**config.mk**
```make
export PLATFORM = ihp-sg13g2
export DESIGN_NAME = fetch_unit_flat
export DESIGN_NICKNAME = d
export VERILOG_FILES = /design/src/rtl/fetch_unit_pkg.sv /design/src/rtl/fetch_unit_if.sv /design/src/rtl/next_pc_calc.sv /design/src/rtl/fetch_unit.sv /design/src/flat_wrapper.sv
export SDC_FILE = /design/constraint.sdc
export NUM_CORES = 1
export LEC_CHECK = 0
export BUFFER_PORTS_ARGS = -buffer_cell sg13g2_buf_2
export CORE_ASPECT_RATIO = 1.4
export CORE_UTILIZATION = 39
export DETAILED_ROUTE_END_ITERATION = 7
export SLEW_MARGIN = 10
export SYNTH_ARGS = -nofsm -noshare
export SYNTH_HDL_FRONTEND = slang
export SYNTH_HIERARCHICAL = 1
export SYNTH_SLANG_ARGS = --single-unit
export TNS_END_PERCENT = 10
```
**constraint.sdc**
```tcl
create_clock -name clk -period 5.3 [get_ports clk]
set_clock_uncertainty 0.2 [all_clocks]
set_input_delay 1.06 -clock clk [delete_from_list [all_inputs] [get_ports clk]]
set_output_delay 1.06 -clock clk [all_outputs]
set_load 0.005 [all_outputs]
```
**src/rtl/fetch_unit_pkg.sv**
```systemverilog
// Shared encodings for the fetch stage: branch-unit pc_src codes, fetch FSM states, word size.
package fetch_unit_pkg;

  localparam logic [1:0] PC_SEQ = 2'b00;
  localparam logic [1:0] PC_BR  = 2'b01;
  localparam logic [1:0] PC_J   = 2'b10;
  localparam logic [1:0] PC_JR  = 2'b11;

  localparam logic [31:0] WORD_BYTES = 32'd4;

  typedef enum logic [1:0] {
    StIdle,
    StWait,
    StDiscard,
    StFull
  } fetch_state_e;

endpackage

```
**src/rtl/fetch_unit_if.sv**
```systemverilog
// Instruction-memory req/ack bus between the fetch unit (master) and instruction memory (slave).
interface fetch_unit_if;
  import fetch_unit_pkg::*;

  logic        imem_req;
  logic [31:0] imem_addr;
  logic        imem_ack;
  logic [31:0] imem_rdata;

  modport master (
    output imem_req,
    output imem_addr,
    input  imem_ack,
    input  imem_rdata
  );

  modport slave (
    input  imem_req,
    input  imem_addr,
    output imem_ack,
    output imem_rdata
  );

endinterface

```
**src/rtl/next_pc_calc.sv**
```systemverilog
// Redirect target for the instruction in IF/ID, selected by the branch unit's pc_src decision.
module next_pc_calc
  import fetch_unit_pkg::*;
(
  input  logic [1:0]  pc_src,
  input  logic [31:0] if_id_pc4,
  input  logic [15:0] br_offset,
  input  logic [25:0] jump_index,
  input  logic [31:0] jr_target,
  output logic [31:0] target
);

  always_comb begin
    target = if_id_pc4;
    unique case (pc_src)
      PC_BR:   target = if_id_pc4 + {{14{br_offset[15]}}, br_offset, 2'b00};
      PC_J:    target = {if_id_pc4[31:28], jump_index, 2'b00};
      PC_JR:   target = {jr_target[31:2], 2'b00};
      default: target = if_id_pc4;
    endcase
  end

endmodule

```
**src/rtl/fetch_unit.sv**
```systemverilog
// Fetch stage: owns the PC, issues one-at-a-time imem fetches and fills IF/ID, with a
// one-entry skid for data that returns while decode is stalled.
module fetch_unit
  import fetch_unit_pkg::*;
#(
  parameter logic [31:0] RESET_PC = 32'h0000_0000
) (
  input  logic                clk,
  input  logic                rst,
  input  logic [1:0]          pc_src,
  input  logic [15:0]         br_offset,
  input  logic [25:0]         jump_index,
  input  logic [31:0]         jr_target,
  input  logic                stall,
  fetch_unit_if.master        imem,
  output logic                if_id_valid,
  output logic [31:0]         if_id_instr,
  output logic [31:0]         if_id_pc4
);

  fetch_state_e state_q, state_d;
  logic [31:0]  pc_q, pc_d;
  logic [31:0]  addr_q, addr_d;
  logic         valid_q, valid_d;
  logic [31:0]  instr_q, instr_d;
  logic [31:0]  pc4_q, pc4_d;
  logic [31:0]  skid_instr_q, skid_instr_d;
  logic [31:0]  skid_addr_q, skid_addr_d;
  logic         redirect;
  logic [31:0]  target;
  logic [31:0]  addr_next;

  assign redirect  = valid_q & ~stall & (pc_src != PC_SEQ);
  assign addr_next = addr_q + WORD_BYTES;

  next_pc_calc u_next_pc_calc (
    .pc_src     (pc_src),
    .if_id_pc4  (pc4_q),
    .br_offset  (br_offset),
    .jump_index (jump_index),
    .jr_target  (jr_target),
    .target     (target)
  );

  always_comb begin
    state_d      = state_q;
    pc_d         = pc_q;
    addr_d       = addr_q;
    valid_d      = valid_q;
    instr_d      = instr_q;
    pc4_d        = pc4_q;
    skid_instr_d = skid_instr_q;
    skid_addr_d  = skid_addr_q;

    // No delay slot: a redirect kills IF/ID; a consumed entry drains unless refilled below.
    if (redirect || (valid_q && !stall)) begin
      valid_d = 1'b0;
    end

    unique case (state_q)
      StIdle: begin
        state_d = StWait;
        addr_d  = pc_q;
      end
      StWait: begin
        if (redirect) begin
          pc_d = target;
          if (imem.imem_ack) begin
            addr_d = target;
          end else begin
            state_d = StDiscard;
          end
        end else if (imem.imem_ack) begin
          pc_d   = addr_next;
          addr_d = addr_next;
          if (valid_q && stall) begin
            skid_instr_d = imem.imem_rdata;
            skid_addr_d  = addr_q;
            state_d      = StFull;
          end else begin
            valid_d = 1'b1;
            instr_d = imem.imem_rdata;
            pc4_d   = addr_next;
          end
        end
      end
      StDiscard: begin
        if (redirect) begin
          pc_d = target;
        end
        if (imem.imem_ack) begin
          state_d = StWait;
          addr_d  = pc_d;
        end
      end
      StFull: begin
        if (redirect) begin
          pc_d    = target;
          addr_d  = target;
          state_d = StWait;
        end else if (!stall) begin
          valid_d = 1'b1;
          instr_d = skid_instr_q;
          pc4_d   = skid_addr_q + WORD_BYTES;
          addr_d  = pc_q;
          state_d = StWait;
        end
      end
      default: state_d = StIdle;
    endcase
  end

  always_ff @(posedge clk or posedge rst) begin
    if (rst) begin
      state_q      <= StIdle;
      pc_q         <= RESET_PC;
      addr_q       <= RESET_PC;
      valid_q      <= 1'b0;
      instr_q      <= 32'd0;
      pc4_q        <= 32'd0;
      skid_instr_q <= 32'd0;
      skid_addr_q  <= 32'd0;
    end else begin
      state_q      <= state_d;
      pc_q         <= pc_d;
      addr_q       <= addr_d;
      valid_q      <= valid_d;
      instr_q      <= instr_d;
      pc4_q        <= pc4_d;
      skid_instr_q <= skid_instr_d;
      skid_addr_q  <= skid_addr_d;
    end
  end

  assign imem.imem_req  = (state_q == StWait) || (state_q == StDiscard);
  assign imem.imem_addr = addr_q;
  assign if_id_valid    = valid_q;
  assign if_id_instr    = instr_q;
  assign if_id_pc4      = pc4_q;

endmodule

```
**src/flat_wrapper.sv**
```systemverilog
// flat-port wrapper written by rule: the top's interface ports become plain ports
module fetch_unit_flat import fetch_unit_pkg::*;
#(
  parameter logic [31:0] RESET_PC = 32'h0000_0000
)
  (clk, rst, pc_src, br_offset, jump_index, jr_target, stall, if_id_valid, if_id_instr, if_id_pc4, imem_imem_req, imem_imem_addr, imem_imem_ack, imem_imem_rdata);
  fetch_unit_if imem_i ();
  input  logic clk;
  input  logic rst;
  input  logic [1:0] pc_src;
  input  logic [15:0] br_offset;
  input  logic [25:0] jump_index;
  input  logic [31:0] jr_target;
  input  logic stall;
  output logic if_id_valid;
  output logic [31:0] if_id_instr;
  output logic [31:0] if_id_pc4;
  output wire logic [$bits(imem_i.imem_req)-1:0] imem_imem_req;
  output wire logic [$bits(imem_i.imem_addr)-1:0] imem_imem_addr;
  input wire logic [$bits(imem_i.imem_ack)-1:0] imem_imem_ack;
  input wire logic [$bits(imem_i.imem_rdata)-1:0] imem_imem_rdata;
  assign imem_imem_req = imem_i.imem_req;
  assign imem_imem_addr = imem_i.imem_addr;
  assign imem_i.imem_ack = imem_imem_ack;
  assign imem_i.imem_rdata = imem_imem_rdata;
  fetch_unit #(.RESET_PC(RESET_PC)) u_core (.clk(clk), .rst(rst), .pc_src(pc_src), .br_offset(br_offset), .jump_index(jump_index), .jr_target(jr_target), .stall(stall), .imem(imem_i), .if_id_valid(if_id_valid), .if_id_instr(if_id_instr), .if_id_pc4(if_id_pc4));
endmodule
```
* Yosys cells after proc, flatten, opt, wreduce, memory -nomap -nowiden *
Cells that the tools add are included.
Widths: inputs -> output; s select.

cells by class
  add/sub/neg operators = 3
  multiply operators = 0
  divide/modulo/power cells = 0
  order comparisons = 0
  eq/ne operators = 16
  shift-type cells = 0
  muxes and demuxes = 38
  bitwise operators = 4
  reductions and logical operators = 15

operators by type and width
  operator               count
  $mux 32                18
  $pmux 32 s2            3
  $pmux 32 s4            1
  $pmux 32 s3            1
  $add 32x3->32 const B  2
  $add 32x32->32         1
  $mux 2                 7
  $ne 2x2->1 const B     6
  $eq 2x2->1 const B     4
  $pmux 2 s4             1
  $mux 1                 6
  $ne 3x2->1 const B     2
  $reduce_and 6->1       1
  $reduce_bool 2->1      3
  $reduce_and 5->1       1
  $eq 2x1->1 const B     2
  $reduce_and 4->1       1
  $ne 3x1->1 const B     1
  $ne 3x3->1 const B     1
  $reduce_and 3->1       1
  $and 1x1->1            2
  $logic_and 1x1->1      2
  $logic_not 2->1        1
  $logic_or 1x1->1       2
  5 further kinds        6

word-level totals
  register bits after elaboration = 195
  bits in latches = 0
  bits in writable memories = 0
  memory bits (read-only) = 0
  input bits = 112
  output and inout port bits = 98
  logic and storage cells = 84
  memories kept = 0

* Logic depth before layout (Yosys ltp) *
Gate-level depths: netlist (run 1).

  word-level depth = 9
  depth in mapped cells = 17
  gate-level depth less buffers = 15

* By module *
The synthesis (run 1) kept the hierarchy.

by module, submodules not included
  module        instances  cells an instance  area each (um2)  seq. area each (um2)
  fetch_unit    1          1,156              19,072.6         9,552.8
  next_pc_calc  1          330                3,864.0          0.0

* Worst setup path after synthesis (run 1) *
Ideal clock, no wire load.

  path type = input -> register
  from = in br_offset[5]
  to = reg u_core.addr_q[29] (netlist: u_core/imem.imem_addr[29])
  setup time = 0.128 ns
  data arrival time = 2.745 ns
  data required time = 4.972 ns
  slack = 2.226 ns
  stages = 17
  buffers on the path = 2
  cells stage by stage = buf_2 > a221oi_1 > a21oi_1 > a221oi_1 > a21oi_2 > o21ai_1 > and3_1 > buf_8 > o21ai_1 > or4_1 > nand4_1 > nor2b_1 > and3_1 > a21oi_1 > o21ai_1 > a21oi_1 > o21ai_1

on the way
  longest elaborated chain between the ends = 5
  elaborated cells between the ends (all ways) = 8
  classes of those cells = add/sub (1); mux (7)

RTL lines
  item                         line                                RTL
  from (decl)                  flat_wrapper.sv:11                  input logic [15:0] br_offset;
  $add 32x32->32 *             next_pc_calc.sv:16                  PC_BR: target = if_id_pc4 + {{14{br_offset[15]}}, br_offset, 2'b00};
  $pmux 32 s3 *                next_pc_calc.sv:15                  unique case (pc_src)
  named net u_core.target[29]  fetch_unit.sv:30                    logic [31:0] target;
  $mux 32 (on tied branches)   fetch_unit.sv:88, fetch_unit.sv:68
  $mux 32 (on tied branches)   fetch_unit.sv:91, fetch_unit.sv:66
  $pmux 32 s4 *                fetch_unit.sv:60                    unique case (state_q)
  to (signal assigned)         fetch_unit.sv:126                   addr_q <= addr_d;
  to (decl)                    fetch_unit.sv:23                    logic [31:0] addr_q, addr_d;

The timed path passes the listed nets; every way through them passes the cells marked *. The select of a mux whose other input is x is not followed.
A chain may end at the register's enable or synchronous reset.

* Worst setup path after layout (run 1) *
  from = in br_offset[1]
  to = reg u_core.addr_q[31] (netlist: u_core/imem.imem_addr[31])

Same word-level chain as after synthesis.

==> run metrics, run 1 <==
outcome=complete, but fails checks; failing checks=max-fanout violations; synth unique cells=38; drt pass-1 iters=5; Routed Antenna Nets=0; PortBufs=207; max-fanout violation count=1; setup repair bufs after CTS=0; Mapped Cells=1486; initial core utilization=0.396; clock root cell=buf_16; clock latency on the worst-skew pair=0.29 ns; Starting DRT DRC Count=996; Die Span X=240 µm; crit path max fanout=8; cts repair resizes=0; critical path arrival=3.30 ns; total gr overflow=0; CTS tree=done; Seq/Total Area, Yosys=0.416; total negative slack=0 ns; cts hold-fix bufs=0; Hold Path Origin=u_core/if_id_instr[30]$_DFFE_PP0P_; GRT Util Overall=0.0987; DR vias=12100; vias in the first global route=11900; Max-slew headroom=0.766; H-tree Lvls=5; Critical R2R Launch=u_core/if_id_pc4[3]$_DFFE_PP0P_; CP required=5.26 ns; hold_ws=0.0786 ns; initial antenna violation count=0; TritonCTS Buffers=49; Tcrit/Tclk final=0.631; TritonCTS Sinks=195; post-DR vias/cell=6.90; Antenna Diode Count=0; Slew Limit Fails=0; Fin. Hold Viols=0; Nets=1870; DP HPWL=46400 µm; P_leak=2110 nW; routed length on Metal4=3880 µm; Longest Clk Path Bufs=3; most common cell after layout, fill and taps aside=buf_2; Tmin final=3.35 ns; Worst Path Class, Setup=input port to flop; Remaining DRCs=0; Core Area=58000 µm²; Die Ht=322 µm; most frequent cells in the layout=buf_2 (207), dfrbpq_1 (195), o21ai_1 (175), nand2_1 (165), buf_1 (149); layout cell share with drive strength beyond 1=0.157; main flop type after synthesis=dfrbpq_1; Worst-path clk slew=0.02 ns; routed length on Metal2=31700 µm; Tightest Hold Check Type=flop to flop; Crit. End Element=flop; Setup WS post-layout=1.95 ns; synthesized cell area=22900 µm²; area grow syn2layout=16.9%; final setup vio count=0; Startpoint Class=input port; Avg WL per Cell=33.4 µm; GP Congestion=0.525; tapcell count=0; row count=75; Tightest Pin Transition=0.587 ns; synth warn=5; Die ar.=77300 µm²; Peak VDD IR=5.53 mV; power per cell area=294 nW/µm²; Place WS=1.70 ns; CP startpoint=br_offset[1]; largest net degree at the start of global routing=17; first-pass GRT wire length=87400 µm; max frequency=0.299 GHz; Avg Inst Size Synth=15.4 µm²; Syn Nets=1598; num ports=210; Total Wirelength=58800 µm; Routed Metal3 length=23200 µm; # Max-Cap Violations=0; Yosys reg bits=195; RSZ-0062 raised after global routing=no
per-layer routing:
| layer | vias up | part of all wire | track usage |
|---|---|---|---|
| Metal5 | - | 0.00085 | 0 |
| Metal4 | 11 | 0.066 | 0.00880 |
| Metal3 | 504 | 0.39 | 0.138 |
| Metal2 | 5683 | 0.54 | 0.262 |
| Metal1 | 5934 | - | - |
stage by stage:
step	instances	instance area, µm²	util	power [mW]
6_report	1759	26800	0.462	7.90
3_3_place_gp	1707	24600	0.424	5.93
4_1_cts	1759	26800	0.462	7.90
2_1_floorplan	1486	22900	-	5.10
3_5_place_dp	1707	24600	0.424	5.99
5_1_grt	1759	26800	0.462	8.30
sequential cells by signal, summed over array words and instances, names as in the netlist:
signal / cells
u_core/if_id_instr: 32
u_core/if_id_pc4: 32
u_core/if_id_valid: 1
u_core/imem.imem_addr: 32
u_core/pc_q: 32
u_core/skid_addr_q: 32
u_core/skid_instr_q: 32
u_core/state_q: 2
synthesized netlist by cell type (2+ instances only):
library cell,instances,area [µm²]
a22oi_1,74,803
nand2b_1,16,145
a221oi_1,31,450
nor4_2,3,65.3
nor2_1,77,559
a21oi_2,4,58.1
a21o_1,16,203
mux4_1,13,495
or4_1,3,43.5
nor3_1,26,236
or3_1,15,191
dfrbpq_1,195,9550
buf_8,16,377
nor2_2,5,54.4
and2_1,51,463
inv_2,2,14.5
xor2_1,22,319
nand4_1,25,272
and3_1,9,114
nand3b_1,4,50.8
nand3_1,49,445
buf_2,24,218
mux2_1,77,1400
or2_1,10,90.7
nand2_1,165,1200
xnor2_1,66,958
inv_1,71,386
o21ai_1,175,1590
buf_1,89,646
buf_4,6,87.1
nor3_2,3,49.0
nor4_1,20,218
nor2b_1,13,118
a21oi_1,99,898
and4_1,9,131
worst paths after layout:
path                                                         endpoint  depth (start not counted)  slack, ns
worst min-delay path               u_core/if_id_instr[30]$_DFFE_PP0P_                          2       0.08
worst min register to register     u_core/if_id_instr[30]$_DFFE_PP0P_                          2       0.08
worst max-delay path            u_core/imem.imem_addr[31]$_DFFE_PP0P_                         16       1.95
max in group asynchronous            u_core/if_id_pc4[18]$_DFFE_PP0P_                          7       2.76
min in group asynchronous          u_core/if_id_instr[21]$_DFFE_PP0P_                          2       0.90
worst max register to register  u_core/imem.imem_addr[31]$_DFFE_PP0P_                         15       2.51
critical path: stages:
cell and delay, ns:
buf_2 0.07, a22oi_1 0.09, or3_1 0.19, o21ai_1 0.11, and4_1 0.23, o21ai_1 0.11, and3_1 0.20, nor4_1 0.26
nor2_1 0.08, o21ai_1 0.14, mux2_1 0.20, nand3_1 0.06, a21oi_1 0.09, nor3_1 0.21, a21o_1 0.16, a21oi_1 0.04
cell families (layout without fill, tap and decap cells):
family	count (synthesis)	in the layout	synth area share
AO/OA/AOI/OAI	399	399	0.174
XOR/XNOR	88	88	0.0557
flip-flops	195	195	0.416
buffers and inverters	208	481	0.0754
multiplexers	91	91	0.0834
AND/OR/NAND/NOR	505	505	0.195
cell type report:
class	instances	area (µm²)
Fill cell	3509	31200
Multi-Input combinational cell	1083	11700
Sequential cell	195	9550
Timing Repair Buffer	356	2960
Clock buffer	49	2220
Inverter	73	401
Clock inverter	3	16.3
power by group:
| group | switching, mW | internal [mW] | total, mW |
|---|---|---|---|
| logic | 1.47 | 1.08 | 2.55 |
| registers | 0.484 | 2.98 | 3.46 |
| clock network | 0.543 | 1.34 | 1.89 |
No activity file was read; power rests on OpenSTA's default activity.
==> run 2: changes to the inputs <==
clock period = 3.5 ns   (was 5.3 ns; I/O delays follow)
==> run 2 against run 1 <==
  * The run still ends with max-fanout violations unresolved
  * Count of clock-buffer cells in the layout is the same
  * Via count grew 0.46%
  * Total power grew 52%
  * First-iteration DRC count shrank 12%
  * Cell count grew 0.51%
  * Global-route usage grew 0.11 points
  * Critical path depth is the same
  * Non-clock buffer count grew 9
  * Sequential power grew 51%
  * Clock power grew 50%
  * Cell area grew 0.33%
  * Sequential share of layout area shrank 0.12 points
  * Largest cell class unchanged
  * Largest power group unchanged
==> run metrics, run 2 (synthesis gave the netlist of run 1 again) <==
drt pass-1 iters=5 (unchanged); GRT Util Overall=0.0998 (+0.00113); outcome=complete, but fails checks; row count=75 (unchanged); Net Switching=3.77 mW (+51%); TritonCTS Buffers=49 (unchanged); Routed Metal3 length=23700 µm (+2.3%); Core Area=58000 µm² (unchanged); Die Ht=322 µm (unchanged); Tightest Pin Transition=0.596 ns (+0.00893 ns); Peak VDD IR=13.1 mV (+140%); Combinational Power Share=0.325 (+0.002); most frequent cells in the layout=buf_2 (215), dfrbpq_1 (195), o21ai_1 (175), nand2_1 (165), buf_1 (149); Avg WL per Cell=33.5 µm (+0.36%); area grow syn2layout=17.3%; initial antenna violation count=0 (unchanged); Antenna Diode Count=0 (unchanged); critical path arrival=2.93 ns (-0.37 ns); CTS tree=done; hold endpoint=u_core/if_id_instr[11]$_DFFE_PP0P_; clock root cell=buf_16; max-fanout violation count=1 (unchanged); power per cell area=445 nW/µm² (+51%); Reg area=9550 µm² (unchanged); reg-to-reg slack, setup=0.72 ns (-1.79 ns); total gr overflow=0 (unchanged); Routed Antenna Nets=0 (unchanged); Critical R2R Launch=u_core/if_id_pc4[3]$_DFFE_PP0P_; routed length on Metal2=31900 µm (+0.71%); area of the multi-input gates=11700 µm² (unchanged); Starting DRT DRC Count=877 (-12%); Crit. End Element=flop; Fill cells=3468 (-1.2%); R2R Path End=u_core/imem.imem_addr[31]$_DFFE_PP0P_; GP Congestion=0.528 (+0.59%); setup repair bufs after CTS=0 (unchanged); failing checks=max-fanout violations; routed length on Metal4=3670 µm (-5.5%); layout cell share with drive strength beyond 1=0.162 (+0.00486); R2R cell count=15 (unchanged); Switching Fraction=0.316 (-0.000943); Worst-path clk slew=0.02 ns (about the same); vias in the first global route=11800 (-0.72%); max frequency=0.338 GHz; P_int=8.18 mW (+52%); DP HPWL=47300 µm (+2.0%); post-DR vias/cell=6.89 (about the same); cts repair resizes=0 (unchanged); largest net degree at the start of global routing=17 (unchanged); Clk pwr share=0.238 (about the same); initial core utilization=0.396 (unchanged); RSZ-0062 raised after global routing=no; total power=12.0 mW (+52%); # Max-Cap Violations=0 (unchanged); Worst Path Class, Setup=input port to flop; first-pass GRT wire length=87900 µm (+0.60%); Tightest Hold Check Type=flop to flop; Tcrit/Tclk final=0.846; clock latency on the worst-skew pair=0.31 ns (+0.02 ns); P_leak=2100 nW (about the same); total negative slack=0 ns (unchanged); num ports=210 (unchanged); Hold Path Origin=u_core/if_id_instr[11]$_DFFE_PP0P_; DR vias=12200 (+0.46%); Fin. Hold Viols=0 (unchanged); CP required=3.46 ns (-1.80 ns); Max-slew headroom=0.762 (-0.00356); Total Wirelength=59300 µm (+0.87%); Longest Clk Path Bufs=3 (unchanged); Hold Path Depth=2 (unchanged); tapcell count=0 (unchanged); most common cell after layout, fill and taps aside=buf_2; Remaining DRCs=0 (unchanged); TritonCTS Sinks=195 (unchanged); Die Span X=240 µm (unchanged); Tmin final=2.96 ns; final setup vio count=0 (unchanged); Die ar.=77300 µm² (unchanged); hold_ws=0.0786 ns (+0.0000455 ns); Startpoint Class=input port; Slew Limit Fails=0 (unchanged); H-tree Lvls=5 (unchanged); crit path max fanout=6 (-2); Core Util, Final=0.464 (+0.00153); Sequential Power Share=0.437 (about the same); Nets=1879 (+0.48%); PortBufs=207 (unchanged); cts hold-fix bufs=0 (unchanged)
run 2: how the worst max path moves through the flow:
stage | from | to | cells past startpoint
floorplan | rst | u_core/if_id_instr[0]$_DFFE_PP0P_ | 1
finish | br_offset[1] | u_core/imem.imem_addr[31]$_DFFE_PP0P_ | 16
global placement | br_offset[1] | u_core/imem.imem_addr[31]$_DFFE_PP0P_ | 16
global route | br_offset[1] | u_core/imem.imem_addr[20]$_DFFE_PP0P_ | 15
CTS | br_offset[1] | u_core/imem.imem_addr[31]$_DFFE_PP0P_ | 16
detailed placement | br_offset[1] | u_core/imem.imem_addr[31]$_DFFE_PP0P_ | 16
run 2: critical path, stage by stage:
cell and delay, ns:
buf_2 0.07, a22oi_1 0.09, or3_1 0.19, o21ai_1 0.11
and4_1 0.23, o21ai_1 0.11, and3_1 0.17, o21ai_1 0.20
nand3_1 0.12, o21ai_1 0.16, mux2_1 0.22, nand3_1 0.07
a21oi_1 0.08, nor3_1 0.23, a21o_1 0.17, a21oi_1 0.03
run 2: per-stage QoR:
step | worst slack (ns) | instances | instance area (µm²)
2_1_floorplan | 0.712 | 1486 | 22900
3_3_place_gp | 0.270 | 1716 | 24700
3_5_place_dp | 0.258 | 1716 | 24700
4_1_cts | 0.592 | 1768 | 26900
5_1_grt | 0.459 | 1768 | 26900
6_report | 0.538 | 1768 | 26900
run 2: area by class of cell:
class                      instances  area share
inverter                          73      0.0150
clock buffer                      49      0.0826
clock inverter                     3    0.000607
timing repair buffer             365       0.113
multi-input combinational       1083       0.433
sequential                       195       0.355
run 2: metal layers:
layer,vias up,part of all wire,GRT usage
Metal5,-,0.00042,0
Metal4,2,0.062,0.00818
Metal3,506,0.40,0.141
Metal2,5721,0.54,0.265
Metal1,5959,-,-
run 2: power by group through the flow:
stage	logic, mW	clock network [mW]	registers [mW]
floorplan	2.75	0	4.95
global placement	3.79	0	5.23
global route	4.30	2.97	5.34
finish	3.89	2.84	5.23
detailed placement	3.86	0	5.25
CTS	3.88	2.86	5.24
==> run 3: changes to the inputs <==
ABC_AREA = 1   (was not set)
clock period = 3.1 ns   (was 3.5 ns; I/O delays follow)
==> run 3 against run 2 <==
  * The run still ends with max-fanout violations unresolved
  * Area after synthesis fell by 4.4%
  * Count of clock-buffer cells in the layout did not move
  * Non-clock buffer count rose by 85
  * Sequential power rose by 13%
  * Hold slack improved by 0.0091 ns
  * Total power rose by 9.8%
  * Cell count rose by 15%
  * First-iteration DRC count rose by 2.1%
  * Combinational power rose by 26%
  * Die area fell by 3.9%
  * Critical path type unchanged
==> run metrics, run 3 <==
post-synthesis simple-gate area fraction=0.243 (+0.0485); top cell type's share of synthesized area=0.436 (+0.0192); initial core utilization=0.398 (+0.00224); Startpoint Class=input port; Setup WS post-layout=0.0238 ns (-0.514 ns); Die Span X=235 µm (-1.9%); fin area=26400 µm² (-2.0%); Slew Limit Fails=0 (unchanged); Placed Cells=1977 (+15%); Remaining DRCs=0 (unchanged); Tightest Pin Transition=0.681 ns (+0.0847 ns); synth unique cells=32 (-16%); Nets=2152 (+15%); critical path arrival=3.12 ns (+0.19 ns); Starting DRT DRC Count=895 (+2.1%); drt pass-1 iters=5 (unchanged); fin cells=2041 (+15%); Fin. Hold Viols=0 (unchanged); GRT Metal3 Usage=0.142 (+0.000762); RSZ-0062 raised after global routing=yes; Area after DPL=24700 µm² (+0.13%); final setup vio count=0 (unchanged); Fill cells=3358 (-3.2%); crit path max fanout=4 (-2); TritonCTS Buffers=49 (unchanged); Tmin final=3.08 ns; H-tree Lvls=5 (unchanged); Worst-path clk slew=0.03 ns (about the same); outcome=complete, but fails checks; Core Area=55100 µm² (-5.0%); area grow syn2layout=20.2%; compound-gate portion of the synthesized area=0.205 (+0.0302); GRT busiest layer=Metal2; Total Wirelength=56900 µm (-4.0%); tapcell count=0 (unchanged); CTS tree=done; max-fanout violation count=1 (unchanged); Yosys reg bits=195 (unchanged); main flop type after synthesis=dfrbpq_1; DR vias=12800 (+5.4%); total gr overflow=0 (unchanged); largest net degree at the start of global routing=17 (unchanged); Longest Clk Path Bufs=3 (unchanged); Synth area leader=dfrbpq_1; num ports=210 (unchanged); main combinational cell family by area after synthesis=simple AND/OR/NAND/NOR gates; first-pass GRT wire length=85600 µm (-2.7%); Die ar.=74300 µm² (-3.9%); synthesized cell area=21900 µm² (-4.4%); vias in the first global route=12400 (+5.3%); power per cell area=498 nW/µm² (+12%); Crit. End Element=flop; clock latency on the worst-skew pair=0.37 ns (+0.06 ns); Worst Path Buf+Inv=2 (+1); Die Ht=316 µm (-2.0%); top cells by area, synth=dfrbpq_1 (44%), nand2_1 (11%), o21ai_1 (6.8%); TritonCTS Sinks=195 (unchanged); P_leak=1930 nW (-8.4%); Avg WL per Cell=27.9 µm (-17%); clock root cell=buf_8; Metal4 usage=0.00739 (-0.000794); synth warn=5 (unchanged); Tightest Hold Check Type=flop to flop; Worst path top cell family by delay=simple AND/OR/NAND/NOR gates; Avg Inst Size Synth=13.4 µm² (-13%); Worst path max stage delay=0.18 ns (-0.05 ns); Tcrit/Tclk final=0.992; row count=73 (-2.7%); Syn Nets=1749 (+9.4%); multiplexer share of the synthesized area=0.00331 (-0.0801); Most Frequent Cell on Critical Path=nand2_2; Max-slew headroom=0.728 (-0.0338); GP Congestion=0.523 (-1.0%); xor/xnor share of the synthesized area=0.0252 (-0.0305); Peak VDD IR=16.6 mV (+27%); post-DR vias/cell=6.29 (-8.7%); initial antenna violation count=0 (unchanged); most frequent cells in the layout=nand2_1 (323), buf_1 (234), buf_2 (213), inv_1 (198), dfrbpq_1 (194); CP max stage cell=o21ai_1; GRT Util Overall=0.0994 (-0.000377); Metal2 Usage GRT=0.261 (-0.00363); Place WS=-0.324 ns (-0.581 ns); Antenna Diode Count=0 (unchanged); layout cell share with drive strength beyond 1=0.163 (+0.000901); CP required=3.14 ns (-0.32 ns); top-count cell post-synth=nand2_1; total power=13.1 mW (+9.8%); max frequency=0.325 GHz; most common cell after layout, fill and taps aside=nand2_1; Post-synth top cells=nand2_1 (325), inv_1 (196), dfrbpq_1 (195), o21ai_1 (165), a21oi_1 (154); total negative slack=0 ns (unchanged); Routed Antenna Nets=0 (unchanged); DP HPWL=46000 µm (-2.7%); PortBufs=207 (unchanged); Worst Path Class, Setup=input port to flop; failing checks=max-fanout violations; # Max-Cap Violations=0 (unchanged); Seq/Total Area, Yosys=0.436 (+0.0192); Mapped Cells=1637 (+10%)
[run 3: changes by cell type after synthesis, moves of 14 or more]
cell,previous run,this run
nand2_1,165,325
inv_1,71,196
mux2_1,77,4
a21oi_1,99,154
xnor2_1,66,22
and2_1,51,8
nor2_1,77,115
nand2_2,0,36
buf_2,24,4
nor4_1,20,0
nor3_1,26,9
or3_1,15,0
buf_8,16,2
nand3_1,49,63
[run 3: cells by family (layout without fill, tap and decap cells)]
group,after synthesis,in the layout
AOI/OAI and AO/OA,451,451
xor gates and xnor gates,38,38
buffers and inverters,301,705
DFF,195,195
muxes,4,4
and+or+nand+nor,648,648
[run 3: path summary, 6_finish.rpt]
kind,start,end,cells after the start,slack [ns]
max,br_offset[0],u_core/imem.imem_addr[30]$_DFFE_PP0P_,35,0.02
min,u_core/if_id_instr[5]$_DFFE_PP0P_,u_core/if_id_instr[5]$_DFFE_PP0P_,2,0.09
max reg2reg,u_core/if_id_pc4[2]$_DFFE_PP0P_,u_core/imem.imem_addr[30]$_DFFE_PP0P_,34,0.09
min reg2reg,u_core/if_id_instr[5]$_DFFE_PP0P_,u_core/if_id_instr[5]$_DFFE_PP0P_,2,0.09
max in group asynchronous,rst,u_core/if_id_pc4[25]$_DFFE_PP0P_,5,1.54
min in group asynchronous,rst,u_core/if_id_instr[13]$_DFFE_PP0P_,3,0.49
[run 3: through the flow]
step | utilization | hold slack (ns)
final | 0.479 | 0.0877
after global routing | 0.479 | 0.0988
after CTS | 0.476 | 0.0912
after detailed placement | 0.448 | 0.0810
after global placement | 0.448 | 0.0787
after floorplan | - | 0.0756
[run 3: worst reg2reg max path, delay by kind of cell (launching register included)]
| kind | cells | stage delay, ns |
|---|---|---|
| DFF | 1 | 0.21 |
| AOI/OAI and AO/OA | 4 | 0.50 |
| buffers and inverters | 1 | 0.08 |
| and+or+nand+nor | 29 | 1.86 |
[run 3: layer usage]
layer,vias to the layer above,wire length (µm)
Metal1,6433,-
Metal3,489,23200
Metal5,-,6
Metal4,2,3830
Metal2,5923,29900
[run 3: area by class of cell]
cell class	count	area, µm²	area share
multi-input combinational	1141	10500	0.397
sequential	195	9550	0.362
timing repair buffer	450	3710	0.141
clock buffer	49	1500	0.0570
inverter	203	1120	0.0425
clock inverter	3	16.3	0.000619
[run 3: report_power, final]
part	internal (mW)	switching (mW)
registers	5.21	0.683
logic	1.95	2.96
clock network	1.54	0.793
total	8.70	4.43
[run 3: what timing repair did]
item	CTS	global route
hold buffers	0	0
setup endpoints to repair	0	29
setup buffers	0	12
gates resized for setup	0	7
